**src/rtl/rvfi_check_sequencer.sv**
```systemverilog
// rvfi_check_sequencer: sequences core reset, the trig and check strobes for
// the RVFI checker instances, and counts retirements on the RVFI valid bus.
module rvfi_check_sequencer #(
    parameter int NRET         = 1,
    parameter int RESET_CYCLES = 1,
    parameter int TRIG_CYCLE   = 5,
    parameter int CHECK_CYCLE  = 10,
    parameter int CW           = 8,
    parameter int RW           = 8
) (
    input  logic            clock,
    input  logic            reset,
    input  logic [NRET-1:0] rvfi_valid,
    output logic            core_reset,
    output logic            trig,
    output logic            check,
    output logic            done,
    output logic [CW-1:0]   cycle,
    output logic [RW-1:0]   retired,
    output logic [RW-1:0]   retired_trig
);

    // Reject inconsistent configurations while elaborating.
    if (RESET_CYCLES < 1) begin : g_err_reset_cycles
        $error("RESET_CYCLES must be >= 1");
    end
    if (TRIG_CYCLE < RESET_CYCLES) begin : g_err_trig_cycle
        $error("TRIG_CYCLE must be >= RESET_CYCLES");
    end
    if (CHECK_CYCLE <= TRIG_CYCLE) begin : g_err_check_cycle
        $error("CHECK_CYCLE must be > TRIG_CYCLE");
    end
    if (CW < 31 && ((1 << CW) - 1) < CHECK_CYCLE) begin : g_err_cw
        $error("CW too narrow to reach CHECK_CYCLE");
    end

    localparam int PW = $clog2(NRET + 1);
    localparam int SW = RW + PW;

    localparam logic [CW-1:0] CYCLE_MAX   = {CW{1'b1}};
    localparam logic [CW-1:0] RESET_AT    = CW'(RESET_CYCLES);
    localparam logic [CW-1:0] TRIG_AT     = CW'(TRIG_CYCLE);
    localparam logic [CW-1:0] CHECK_AT    = CW'(CHECK_CYCLE);
    localparam logic [SW-1:0] RETIRED_MAX = {{PW{1'b0}}, {RW{1'b1}}};

    typedef enum logic [2:0] {
        S_RESET,
        S_PRE,
        S_TRIG,
        S_WAIT,
        S_CHECK,
        S_DONE
    } state_t;

    state_t          state;
    state_t          state_next;
    logic [CW-1:0]   cycle_inc;
    logic [PW-1:0]   valid_count;
    logic [SW-1:0]   retired_sum;
    logic [SW-1:0]   retired_trig_sum;
    logic            trig_window;

    // Saturating increment of the cycle counter; boundaries are compared
    // against this value so the transition lands on the boundary edge.
    always_comb begin
        cycle_inc = (cycle == CYCLE_MAX) ? cycle : cycle + 1'b1;
    end

    // Next-state selection, including the shortcuts for back-to-back phases.
    always_comb begin
        state_next = state;
        case (state)
            S_RESET: if (cycle_inc == RESET_AT)
                         state_next = (TRIG_CYCLE == RESET_CYCLES) ? S_TRIG : S_PRE;
            S_PRE:   if (cycle_inc == TRIG_AT)
                         state_next = S_TRIG;
            S_TRIG:  state_next = (CHECK_CYCLE == TRIG_CYCLE + 1) ? S_CHECK : S_WAIT;
            S_WAIT:  if (cycle_inc == CHECK_AT)
                         state_next = S_CHECK;
            S_CHECK: state_next = S_DONE;
            S_DONE:  state_next = S_DONE;
            default: state_next = S_RESET;
        endcase
    end

    // Popcount of the retirement channels and saturating counter sums.
    always_comb begin
        valid_count = '0;
        for (int i = 0; i < NRET; i++) begin
            valid_count = valid_count + PW'(rvfi_valid[i]);
        end
        retired_sum      = SW'(retired) + SW'(valid_count);
        retired_trig_sum = SW'(retired_trig) + SW'(valid_count);
        if (retired_sum > RETIRED_MAX)
            retired_sum = RETIRED_MAX;
        if (retired_trig_sum > RETIRED_MAX)
            retired_trig_sum = RETIRED_MAX;
        trig_window = (state == S_TRIG) || (state == S_WAIT) ||
                      (state == S_CHECK) || (state == S_DONE);
    end

    // Sequencer FSM with outputs registered from the next state.
    always_ff @(posedge clock) begin
        if (reset) begin
            state      <= S_RESET;
            cycle      <= '0;
            core_reset <= 1'b1;
            trig       <= 1'b0;
            check      <= 1'b0;
            done       <= 1'b0;
        end else begin
            state      <= state_next;
            cycle      <= cycle_inc;
            core_reset <= (state_next == S_RESET);
            trig       <= (state_next == S_TRIG);
            check      <= (state_next == S_CHECK);
            done       <= (state_next == S_DONE);
        end
    end

    // Retirement counters: everything out of core reset, and from trig onward.
    always_ff @(posedge clock) begin
        if (reset) begin
            retired      <= '0;
            retired_trig <= '0;
        end else begin
            if (!core_reset)
                retired <= retired_sum[RW-1:0];
            if (trig_window)
                retired_trig <= retired_trig_sum[RW-1:0];
        end
    end

endmodule

```
**config.mk**
```make
export PLATFORM = asap7
export DESIGN_NAME = rvfi_check_sequencer
export DESIGN_NICKNAME = d
export VERILOG_FILES = /design/src/rtl/rvfi_check_sequencer.sv
export SDC_FILE = /design/constraint.sdc
export NUM_CORES = 1
export LEC_CHECK = 0
export BUFFER_PORTS_ARGS = -buffer_cell BUFx2_ASAP7_75t_R
export CORE_ASPECT_RATIO = 1.25
export CORE_MARGIN = 1.2
export CORE_UTILIZATION = 50
export CORNER = TC
export CTS_CLUSTER_SIZE = 20
export DETAILED_ROUTE_END_ITERATION = 16
export MAX_ROUTING_LAYER = M5
export PLACE_DENSITY = 0.77
export SLEW_MARGIN = 0
export SYNTH_ARGS = -nofsm -noshare
export SYNTH_HDL_FRONTEND = slang
export SYNTH_SLANG_ARGS = --single-unit
```
**constraint.sdc**
```tcl
# times in ps, capacitances in fF
create_clock -name clock -period 300 [get_ports clock]
set_clock_uncertainty 20 [all_clocks]
set_input_delay 15 -clock clock [delete_from_list [all_inputs] [get_ports clock]]
set_output_delay 15 -clock clock [all_outputs]
set_load 10 [all_outputs]
```
# --- Word level (Yosys, flattened, before mapping) ---
# Index checks and enable logic that the tools add are counted.
# Widths: inputs -> output; s select.
op_classes:
  n_addsub: 3
  magnitude_cmp: 2
  n_eq_ne: 12
  mux: 7
  n_reduce_logical: 6
ops:
  columns: ["cell", "n"]
  rows:
  - ["$mux 8", 3]
  - ["$add 8x1->9", 2]
  - ["$gt 9x8->1 const B", 2]
  - ["$pmux 3 s5", 1]
  - ["$eq 3x3->1 const B", 4]
  - ["$eq 3x2->1 const B", 3]
  - ["$mux 3", 3]
  - ["$add 8x1->8 const B", 1]
  - ["$eq 8x1->1 const B", 1]
  - ["$eq 8x3->1 const B", 1]
  - ["$eq 8x4->1 const B", 1]
  - ["$eq 8x8->1 const B", 1]
  - ["$logic_not 3->1", 2]
  - ["$eq 3x1->1 const B", 1]
  - ["$logic_or 1x1->1", 3]
  - ["$reduce_or 2->1", 1]
totals:
  ff_bits: 31
  in_bits: 3
  output_inout_bits: 28

# --- Longest topological paths before layout ---
# Gate-level depths: netlist of run 1.
logic_depth:
  word_depth: 6
  mapped_depth: 6
  mapped_depth_nobuf: 5

# --- Least setup slack after synthesis of run 1 ---
# Ideal clock, no wire load.
synth_path:
  path_type: "register -> register"
  startpoint: "register state[2]"
  endpoint: "register retired_trig[7]"
  setup_ps: 20.2
  arrival_ps: 258.4
  slack_ps: 1.4
  stages_incl_launch_ff: 7
  n_path_buf: 1
  synth_period_minus_slack_ps: 298.6
  cell_sequence: "DFFHQNx1 XNOR2x1 OR5x1 BUFx3 OR4x1 NOR2x1 OA21x2"
synth_between:
  elab_chain_cells: 4
  elab_cells_between_ends: 7
  classes_between: "eq/ne (4); reduce/logical (3)"
synth_lines:
  columns: ["element", "line", "text"]
  rows:
  - ["start: declaration", "55", "state_t state;"]
  - ["start signal: assignment", "112", "state <= state_next;"]
  - ["$eq 3x2->1", "98", "trig_window = (state == S_TRIG) || (state == S_WAIT) ||"]
  - ["$logic_or 1x1->1 (2 in a row)", "98", null]
  - ["$logic_or 1x1->1 *", "99", "(state == S_CHECK) || (state == S_DONE);"]
  - ["end signal: assignment", "130", "retired_trig <= retired_trig_sum[RW-1:0];"]
  - ["end: declaration", "20", "output logic [RW-1:0] retired_trig"]
# Mark *: on every way between the ends. The rest lies on a longest branch, timed or not.
# A chain may end at the register's enable or synchronous reset.

# --- Final worst setup path of run 1 ---
layout_path:
  startpoint: "register cycle[0]"
  endpoint: "register state[0]"
layout_between:
  elab_chain_cells: 5
  elab_cells_between_ends: 10
  classes_between: "add/sub (1); eq/ne (4); mux (5)"
layout_lines:
  columns: ["element", "line", "text"]
  rows:
  - ["start: declaration", "18", "output logic [CW-1:0] cycle,"]
  - ["start signal: assignment", "113", "cycle <= cycle_inc;"]
  - ["$add 8x1->8 / $eq 8x8->1 (equally long branches)", "66", "cycle_inc = (cycle == CYCLE_MAX) ? cycle : cycle + 1'b1;"]
  - ["$mux 8 *", "66", null]
  - ["$eq 8x1->1, or another cell as far along", "73", "S_RESET: if (cycle_inc == RESET_AT)"]
  - ["$mux 3, on equally long branches", "73, 75, 78", null]
  - ["$pmux 3 s5 *", "72", "case (state)"]
# Marks and branches as above.

==> results of run 1 <==
## through the flow
stage,std cells,setup WS [ps],utilization [%]
2_1_floorplan,167,1.38,-
3_3_place_gp,253,20.0,62.5
3_5_place_dp,253,17.3,62.5
4_1_cts,266,8.87,65.2
5_1_grt,266,2.19,65.2
6_report,266,6.95,65.2
## layout make-up
| type | count | area [µm²] |
|---|---|---|
| flip-flops and latches | 31 | 9.04 |
| repair buffers | 44 | 3.34 |
| fillers | 245 | 14.1 |
| multi-input cells | 95 | 10.2 |
| clock buffers | 8 | 0.714 |
| inverters | 36 | 1.57 |
| well taps | 52 | 1.52 |
## sequential cells by signal (all words and copies together), names as in the netlist
signal and cells:
cycle 8, state 3, core_reset 1, trig 1
retired_trig 8, retired 8, check 1, done 1
## final timing paths
kind,startpoint,end,slack [ps],cells past startpoint
worst max-delay path,cycle[0],state[0],7,6
worst min-delay path,rvfi_valid,retired_trig[0],7,6
worst max register to register,cycle[0],state[0],7,6
worst min register to register,retired_trig[7],retired_trig[6],36,1
## routing by layer
metal	GRT usage, %	share of wire (%)	wire length, µm	vias up
M1	-	-	-	633
M2	10.7	35	126	776
M3	12.3	53	188	63
M4	2.64	8.7	31	19
M5	2.16	2.8	10	0
M6	-	0	0	0
M7	-	0	0	-
## logic make-up (layout without fill, tap and decap cells)
family          count (synthesis)  count (layout)  share of synthesized area [%]
simple gates                   52              52                           23.0
buf+inv                        41              88                           9.57
compound gates                 33              33                           17.4
flops                          31              31                           42.4
xor+xnor                       10              10                           7.66
## report_power, final
group | switching [W] | internal [W] | total [W] | leakage (nW)
logic | 0.0000185 | 0.0000128 | 0.0000313 | 17.9
registers | 0.00000301 | 0.000126 | 0.000129 | 6.82
clock network | 0.0000399 | 0.0000373 | 0.0000772 | 0.784
total | 0.0000614 | 0.000176 | 0.000237 | 25.5
## cell usage after synthesis
cell and instances:
INVx1 36, DFFHQNx1 31, AOI21x1 16, NAND2x1 11, OR3x1 11, XNOR2x2 7
AND3x1 6, OAI21x1 6, OR4x1 6, OA21x2 5, OR5x1 5, AO21x1 4
NOR2x1 4, AND2x2 3, AND4x1 2, BUFx2 2, BUFx3 2, OR2x2 2
XNOR2x1 2, AOI211x1 1, BUFx6f 1, NAND3x1 1, OA211x2 1, OR3x2 1
XOR2x2 1
## worst max-delay path, stage by stage (launching register included)
cell      delay, ps
DFFHQNx1         77
OR4x1            41
NAND2x1          19
OR5x1            52
OA211x2          42
AOI21x1          12
BUFx2            19
==> impl_metrics.yaml, run 1 <==
status:
  status: "completed"
cells_and_area:
  syn_to_final_growth_pct: 23.9
  drive_gt1_share_pct: 33.6
  layout_common_cells: "BUFx2, INVx1, DFFHQNx1"
  diodes: 0
  final_common_cell: "BUFx2"
  fin_area_um2: 26.4
  final_nets: 216
global_routing:
  grt_max_degree: 15
  grt_pass1_wl_um: 607
  track_usage_pct: 7.47
  grt_overflow: 0
  grt_pass1_vias: 1509
timing:
  finalMaxSlewViolations: 0
  relSlewSlack_pct: 77.1
  worst_pin_slew_ps: 73.1
  period_minus_slack_ps: 293
  fmax_mhz: 3410
  hold_slack_ps: 7.34
  hold_viol: 0
  rsz0062_at_grt: "false"
  setup_viol: 0
  layout_worst_path_cycle_share_pct: 97.7
  fin_tns_setup_ps: 0
placement:
  dpl_cell_area_um2: 25.4
  globalplace.congestion: 0.540
  hpwl_um: 284
  io_buffers: 30
logic_synthesis:
  synth_area_um2: 21.3
  netlist_top_cells_area: "DFFHQNx1, AOI21x1, INVx1, XNOR2x2, NAND2x1"
  yosysTopAreaCell: "DFFHQNx1"
  yosysWarnings: 1
  netlist-cell-type-count: 25
  synth.yosys.seq_area_share_pct: 42.4
  syn-num-nets: 170
  syn-mean-instance-area_um2: 0.128
  ys_ff_latch: 31
  synth_cells: 167
  synth_top_area_share_pct: 42.4
setup_path:
  crit_type: "flop to flop"
  crit_path_max_fanout: 7
  setup.worst_path.end_class: "flop"
  crit_required_ps: 319
  cp-start-kind: "flop"
  crit_arrival_ps: 312
cts:
  path_clk_slew_ps: 29
  cts_buffer_depth: 2
  clock_latency_ps: 50
  post_cts_resized: 0
  numCtsBuffers: 5
  postCtsSetupBuffers: 0
  ctsRootBufferMaster: "BUFx2"
  htreeDepth: 2
  cts_tree: "built"
  ctsHoldBuffers: 5
  clock-sinks: 31
detailed_routing:
  vias: 1491
  ant_nets: 0
  drt_iter0_drc: 6
  drt_first_pass_iters: 2
  drt-wirelength-per-cell_um: 1.34
  drc_errors: 0
  avgViaCountPerCell: 5.61
  finalWirelength_um: 357
pwr:
  leakagePower_nw: 25.5
  total_power_w: 0.000237
  ir_drop_v: 0.00403
  p_per_area_nw_per_um2: 8970
floorplanning:
  die_w_um: 8.24
  rows: 26
  io_pins: 31
  initial_core_util_pct: 52.6
  die_area_um2: 79.9
  die_h_um: 9.70
  fp.coreArea_um2: 40.6
hold_path:
  hp-class: "primary input to flop"
job:
  cap_violations: 0
Power figures use the tool's default switching activity.
==> run 2: changes to the inputs <==
--- a/config.mk
+++ b/config.mk
@@ -5,15 +5,15 @@
 export SDC_FILE = /design/constraint.sdc
 export NUM_CORES = 1
 export LEC_CHECK = 0
-export BUFFER_PORTS_ARGS = -buffer_cell BUFx2_ASAP7_75t_R
+export BUFFER_PORTS_ARGS = -buffer_cell BUFx3_ASAP7_75t_R
 export CORE_ASPECT_RATIO = 1.25
 export CORE_MARGIN = 1.2
-export CORE_UTILIZATION = 50
+export CORE_UTILIZATION = 40
 export CORNER = TC
 export CTS_CLUSTER_SIZE = 20
 export DETAILED_ROUTE_END_ITERATION = 16
 export MAX_ROUTING_LAYER = M5
-export PLACE_DENSITY = 0.77
+export SKIP_LAST_GASP = 1
 export SLEW_MARGIN = 0
 export SYNTH_ARGS = -nofsm -noshare
 export SYNTH_HDL_FRONTEND = slang
==> impl_metrics.yaml, run 2 (same netlist as run 1, synthesis figures left out) <==
timing:
  worst_pin_slew_ps: 101
  setup_viol: 0
  rsz0062_at_grt: "false"
  layout_worst_path_cycle_share_pct: 95.7
  relSlewSlack_pct: 68.6
  period_minus_slack_ps: 287
  hold_viol: 0
  fin_tns_setup_ps: 0
  fmax_mhz: 3480
  hold_slack_ps: 5.73
  finalMaxSlewViolations: 0
floorplanning:
  fp.coreArea_um2: 50.7
  io_pins: 31
  rows: 29
  die_w_um: 8.93
  initial_core_util_pct: 42.0
  die_h_um: 10.6
  die_area_um2: 94.3
global_routing:
  grt_max_degree: 17
  grt_overflow: 0
  track_usage_pct: 6.75
  grt_pass1_wl_um: 625
  grt_pass1_vias: 1497
detailed_routing:
  drt_iter0_drc: 6
  drc_errors: 0
  avgViaCountPerCell: 5.44
  drt_first_pass_iters: 2
  ant_nets: 0
  drt-wirelength-per-cell_um: 1.34
  vias: 1481
  finalWirelength_um: 364
status:
  status: "completed"
cts:
  ctsHoldBuffers: 4
  clock-sinks: 31
  path_clk_slew_ps: 30
  postCtsSetupBuffers: 0
  clock_latency_ps: 51
  htreeDepth: 2
  numCtsBuffers: 5
  cts_tree: "built"
  ctsRootBufferMaster: "BUFx2"
  cts_buffer_depth: 2
  post_cts_resized: 0
cells_and_area:
  final_common_cell: "BUFx3"
  syn_to_final_growth_pct: 27.0
  drive_gt1_share_pct: 33.6
  final_nets: 216
  layout_common_cells: "BUFx3, INVx1, DFFHQNx1"
  diodes: 0
  reg_top3: "cycle (8), retired (8), retired_trig (8)"
setup_path:
  crit_required_ps: 315
  crit_type: "flop to flop"
  crit_arrival_ps: 302
  timing.rr.start: "state[2]"
  crit_path_start: "state[2]"
  setup.worst_path.end_class: "flop"
  crit_path_max_fanout: 6
  cp-start-kind: "flop"
pwr:
  leakagePower_nw: 27.4
  p_per_area_nw_per_um2: 8890
  ir_drop_v: 0.00157
placement:
  io_buffers: 30
  globalplace.congestion: 0.533
  hpwl_um: 286
hold_path:
  hp-class: "primary input to flop"
  hold_start: "rvfi_valid"
job:
  cap_violations: 0
==> run 2: changes by cell type in the layout (fill, tap and decap cells not counted) <==
cell    previous run  this run
INVx3              0         1
BUFx3              9        39
BUFx4f             0         1
BUFx2             42        10
==> run 2: worst max-delay path, cell delays in order (launching register included) <==
cell	delay, ps
DFFHQNx1	63
XNOR2x1	28
OR5x1	68
OR4x1	71
AOI21x1	19
==> run 2: where the power goes <==
group	switching, W	internal, W	leakage [nW]	total (W)
sequential	0.00000273	0.000126	6.82	0.000128
combinational	0.0000188	0.0000136	19.7	0.0000324
clock	0.0000419	0.0000382	0.861	0.0000801
total	0.0000634	0.000177	27.4	0.000241
==> run 2: cell type report <==
| type | instances | area (µm²) |
|---|---|---|
| Inverter | 36 | 1.57 |
| Clock buffer | 7 | 0.685 |
| Fill cell | 290 | 23.6 |
| Timing Repair Buffer | 44 | 3.78 |
| Tap cell | 58 | 1.69 |
| Multi-Input combinational cell | 95 | 10.2 |
| Clock inverter | 1 | 0.0729 |
| Sequential cell | 31 | 9.04 |
==> run 2: metal layers <==
layer	vias up	global-route usage, %	wire length, µm
M4	16	2.74	29
M7	-	-	0
M1	632	-	-
M3	61	10.8	182
M2	772	9.53	137
M5	0	2.24	15
M6	0	-	0
==> run 2: worst paths after layout <==
path,slack (ps),depth (start not counted),endpoint
worst min-delay path,6,6,retired_trig[0]
worst max-delay path,13,4,retired_trig[0]
worst min register to register,36,1,retired_trig[6]
worst max register to register,13,4,retired_trig[0]
==> run 2: stage by stage <==
stage          area, µm²  setup slack [ps]  util (%)  std cells  power, W
2_1_floorplan       21.3              1.38         -        167  0.000158
3_3_place_gp        26.0              22.2      51.2        259  0.000165
3_5_place_dp        26.0              17.4      51.2        259  0.000165
4_1_cts             27.0              12.3      53.2        271  0.000242
5_1_grt             27.1              4.40      53.4        272  0.000248
6_report            27.1              13.0      53.4        272  0.000241
==> run 3: changes to the inputs <==
--- a/config.mk
+++ b/config.mk
@@ -13,6 +13,7 @@
 export CTS_CLUSTER_SIZE = 20
 export DETAILED_ROUTE_END_ITERATION = 16
 export MAX_ROUTING_LAYER = M5
+export PLACE_DENSITY = 0.66
 export SKIP_LAST_GASP = 1
 export SLEW_MARGIN = 0
 export SYNTH_ARGS = -nofsm -noshare
==> impl_metrics.yaml, run 3 (same netlist as run 1, synthesis figures left out) <==
timing:
  setup_viol: 0
  finalMaxSlewViolations: 0
  worst_pin_slew_ps: 98.7
  layout_worst_path_cycle_share_pct: 95.4
  hold_viol: 0
  hold_slack_ps: 0.980
  relSlewSlack_pct: 69.2
  period_minus_slack_ps: 286
  fmax_mhz: 3490
  fin_tns_setup_ps: 0
  rsz0062_at_grt: "false"
  layout_setup_ws_ps: 13.8
floorplanning:
  fp.coreArea_um2: 50.7
  rows: 29
  io_pins: 31
  initial_core_util_pct: 42.0
  die_area_um2: 94.3
  die_h_um: 10.6
  die_w_um: 8.93
setup_path:
  crit_required_ps: 314
  cp-start-kind: "flop"
  crit_chain: "XNOR2x1 -> OR5x1 -> OR4x1 -> AOI21x1"
  slowest_stage: "OR4x1"
  setup.worst_path.end_class: "flop"
  crit_path_max_fanout: 6
  cp_slowest_stage_delay_ps: 71
  crit_type: "flop to flop"
  crit_arrival_ps: 300
detailed_routing:
  drt_iter0_drc: 26
  drc_errors: 0
  avgViaCountPerCell: 5.42
  drt_first_pass_iters: 2
  ant_nets: 0
  vias: 1470
  drt-wirelength-per-cell_um: 1.36
  finalWirelength_um: 369
pwr:
  total_power_w: 0.000237
  leakagePower_nw: 27.3
  ir_drop_v: 0.00151
  p_per_area_nw_per_um2: 8790
cts:
  postCtsSetupBuffers: 0
  ctsRootBufferMaster: "BUFx2"
  clock_latency_ps: 50
  clock-sinks: 31
  cts_tree: "built"
  htreeDepth: 2
  path_clk_slew_ps: 29
  ctsHoldBuffers: 4
  numCtsBuffers: 5
  post_cts_resized: 0
  cts_buffer_depth: 2
cells_and_area:
  reg_top3: "cycle (8), retired (8), retired_trig (8)"
  syn_to_final_growth_pct: 26.4
  final_common_cell: "BUFx3"
  layout_common_cells: "BUFx3, INVx1, DFFHQNx1"
  nFillCells: 280
  fin_area_um2: 27.0
  final_nets: 215
  drive_gt1_share_pct: 33.3
  diodes: 0
global_routing:
  grt_overflow: 0
  grt_pass1_wl_um: 624
  grt_max_degree: 17
  use_m3_pct: 11.0
  grt_util_m4_pct: 2.30
  use_m2_pct: 9.60
  track_usage_pct: 6.63
  grt_pass1_vias: 1479
  gr-max-usage-layer: "M3"
placement:
  globalplace.congestion: 0.523
  dpl_cell_area_um2: 26.0
  hpwl_um: 294
  place_ws_ps: 15.3
  io_buffers: 30
hold_path:
  hp-class: "primary input to flop"
status:
  status: "completed"
job:
  cap_violations: 0
-- run 3: cell count changes in the layout (fill, tap and decap cells not counted), sizes merged --
cell,change
INV,-1
-- run 3: area by class of cell --
class	instances	area [µm²]	share of cell area, %
sequential	31	9.04	33.5
clock buffer	8	0.714	2.65
inverter	36	1.57	5.84
tap	58	1.69	6.27
timing repair buffer	43	3.70	13.7
multi-input combinational	95	10.2	38.0
-- run 3: path summary, 6_finish.rpt --
| check | startpoint | endpoint | slack [ps] | cells past startpoint |
|---|---|---|---|---|
| hold / removal | reset | cycle[3] | 1 | 5 |
| setup / recovery | state[2] | retired_trig[0] | 14 | 4 |
| setup reg to reg | state[2] | retired_trig[0] | 14 | 4 |
| hold reg to reg | retired_trig[7] | retired_trig[6] | 36 | 1 |
-- run 3: power breakdown --
| part | total (W) | leakage, nW | internal [W] | switching, W |
|---|---|---|---|---|
| logic | 0.0000323 | 19.7 | 0.0000134 | 0.0000188 |
| registers | 0.000128 | 6.82 | 0.000126 | 0.00000279 |
| clock network | 0.0000764 | 0.784 | 0.0000373 | 0.0000392 |
-- run 3: routing by layer --
metal / wire [µm] / share of wire (%)
M4: 26 / 7.0
M3: 191 / 52
M2: 139 / 38
M7: 0 / 0
M6: 0 / 0
M5: 12 / 3.3
-- run 3: worst max-delay path: cells and delay by family, from the launching register on --
family	cells	cell delay (ps)
and+or+nand+nor	2	140
DFF	1	63
xor gates and xnor gates	1	28
AOI/OAI and AO/OA	1	18
-- run 3: stage by stage --
| stage | instances | utilization [%] |
|---|---|---|
| 2_1_floorplan | 167 | - |
| 3_5_place_dp | 259 | 51.2 |
| 4_1_cts | 271 | 53.2 |
| 3_3_place_gp | 259 | 51.2 |
| 6_report | 271 | 53.2 |
| 5_1_grt | 271 | 53.2 |
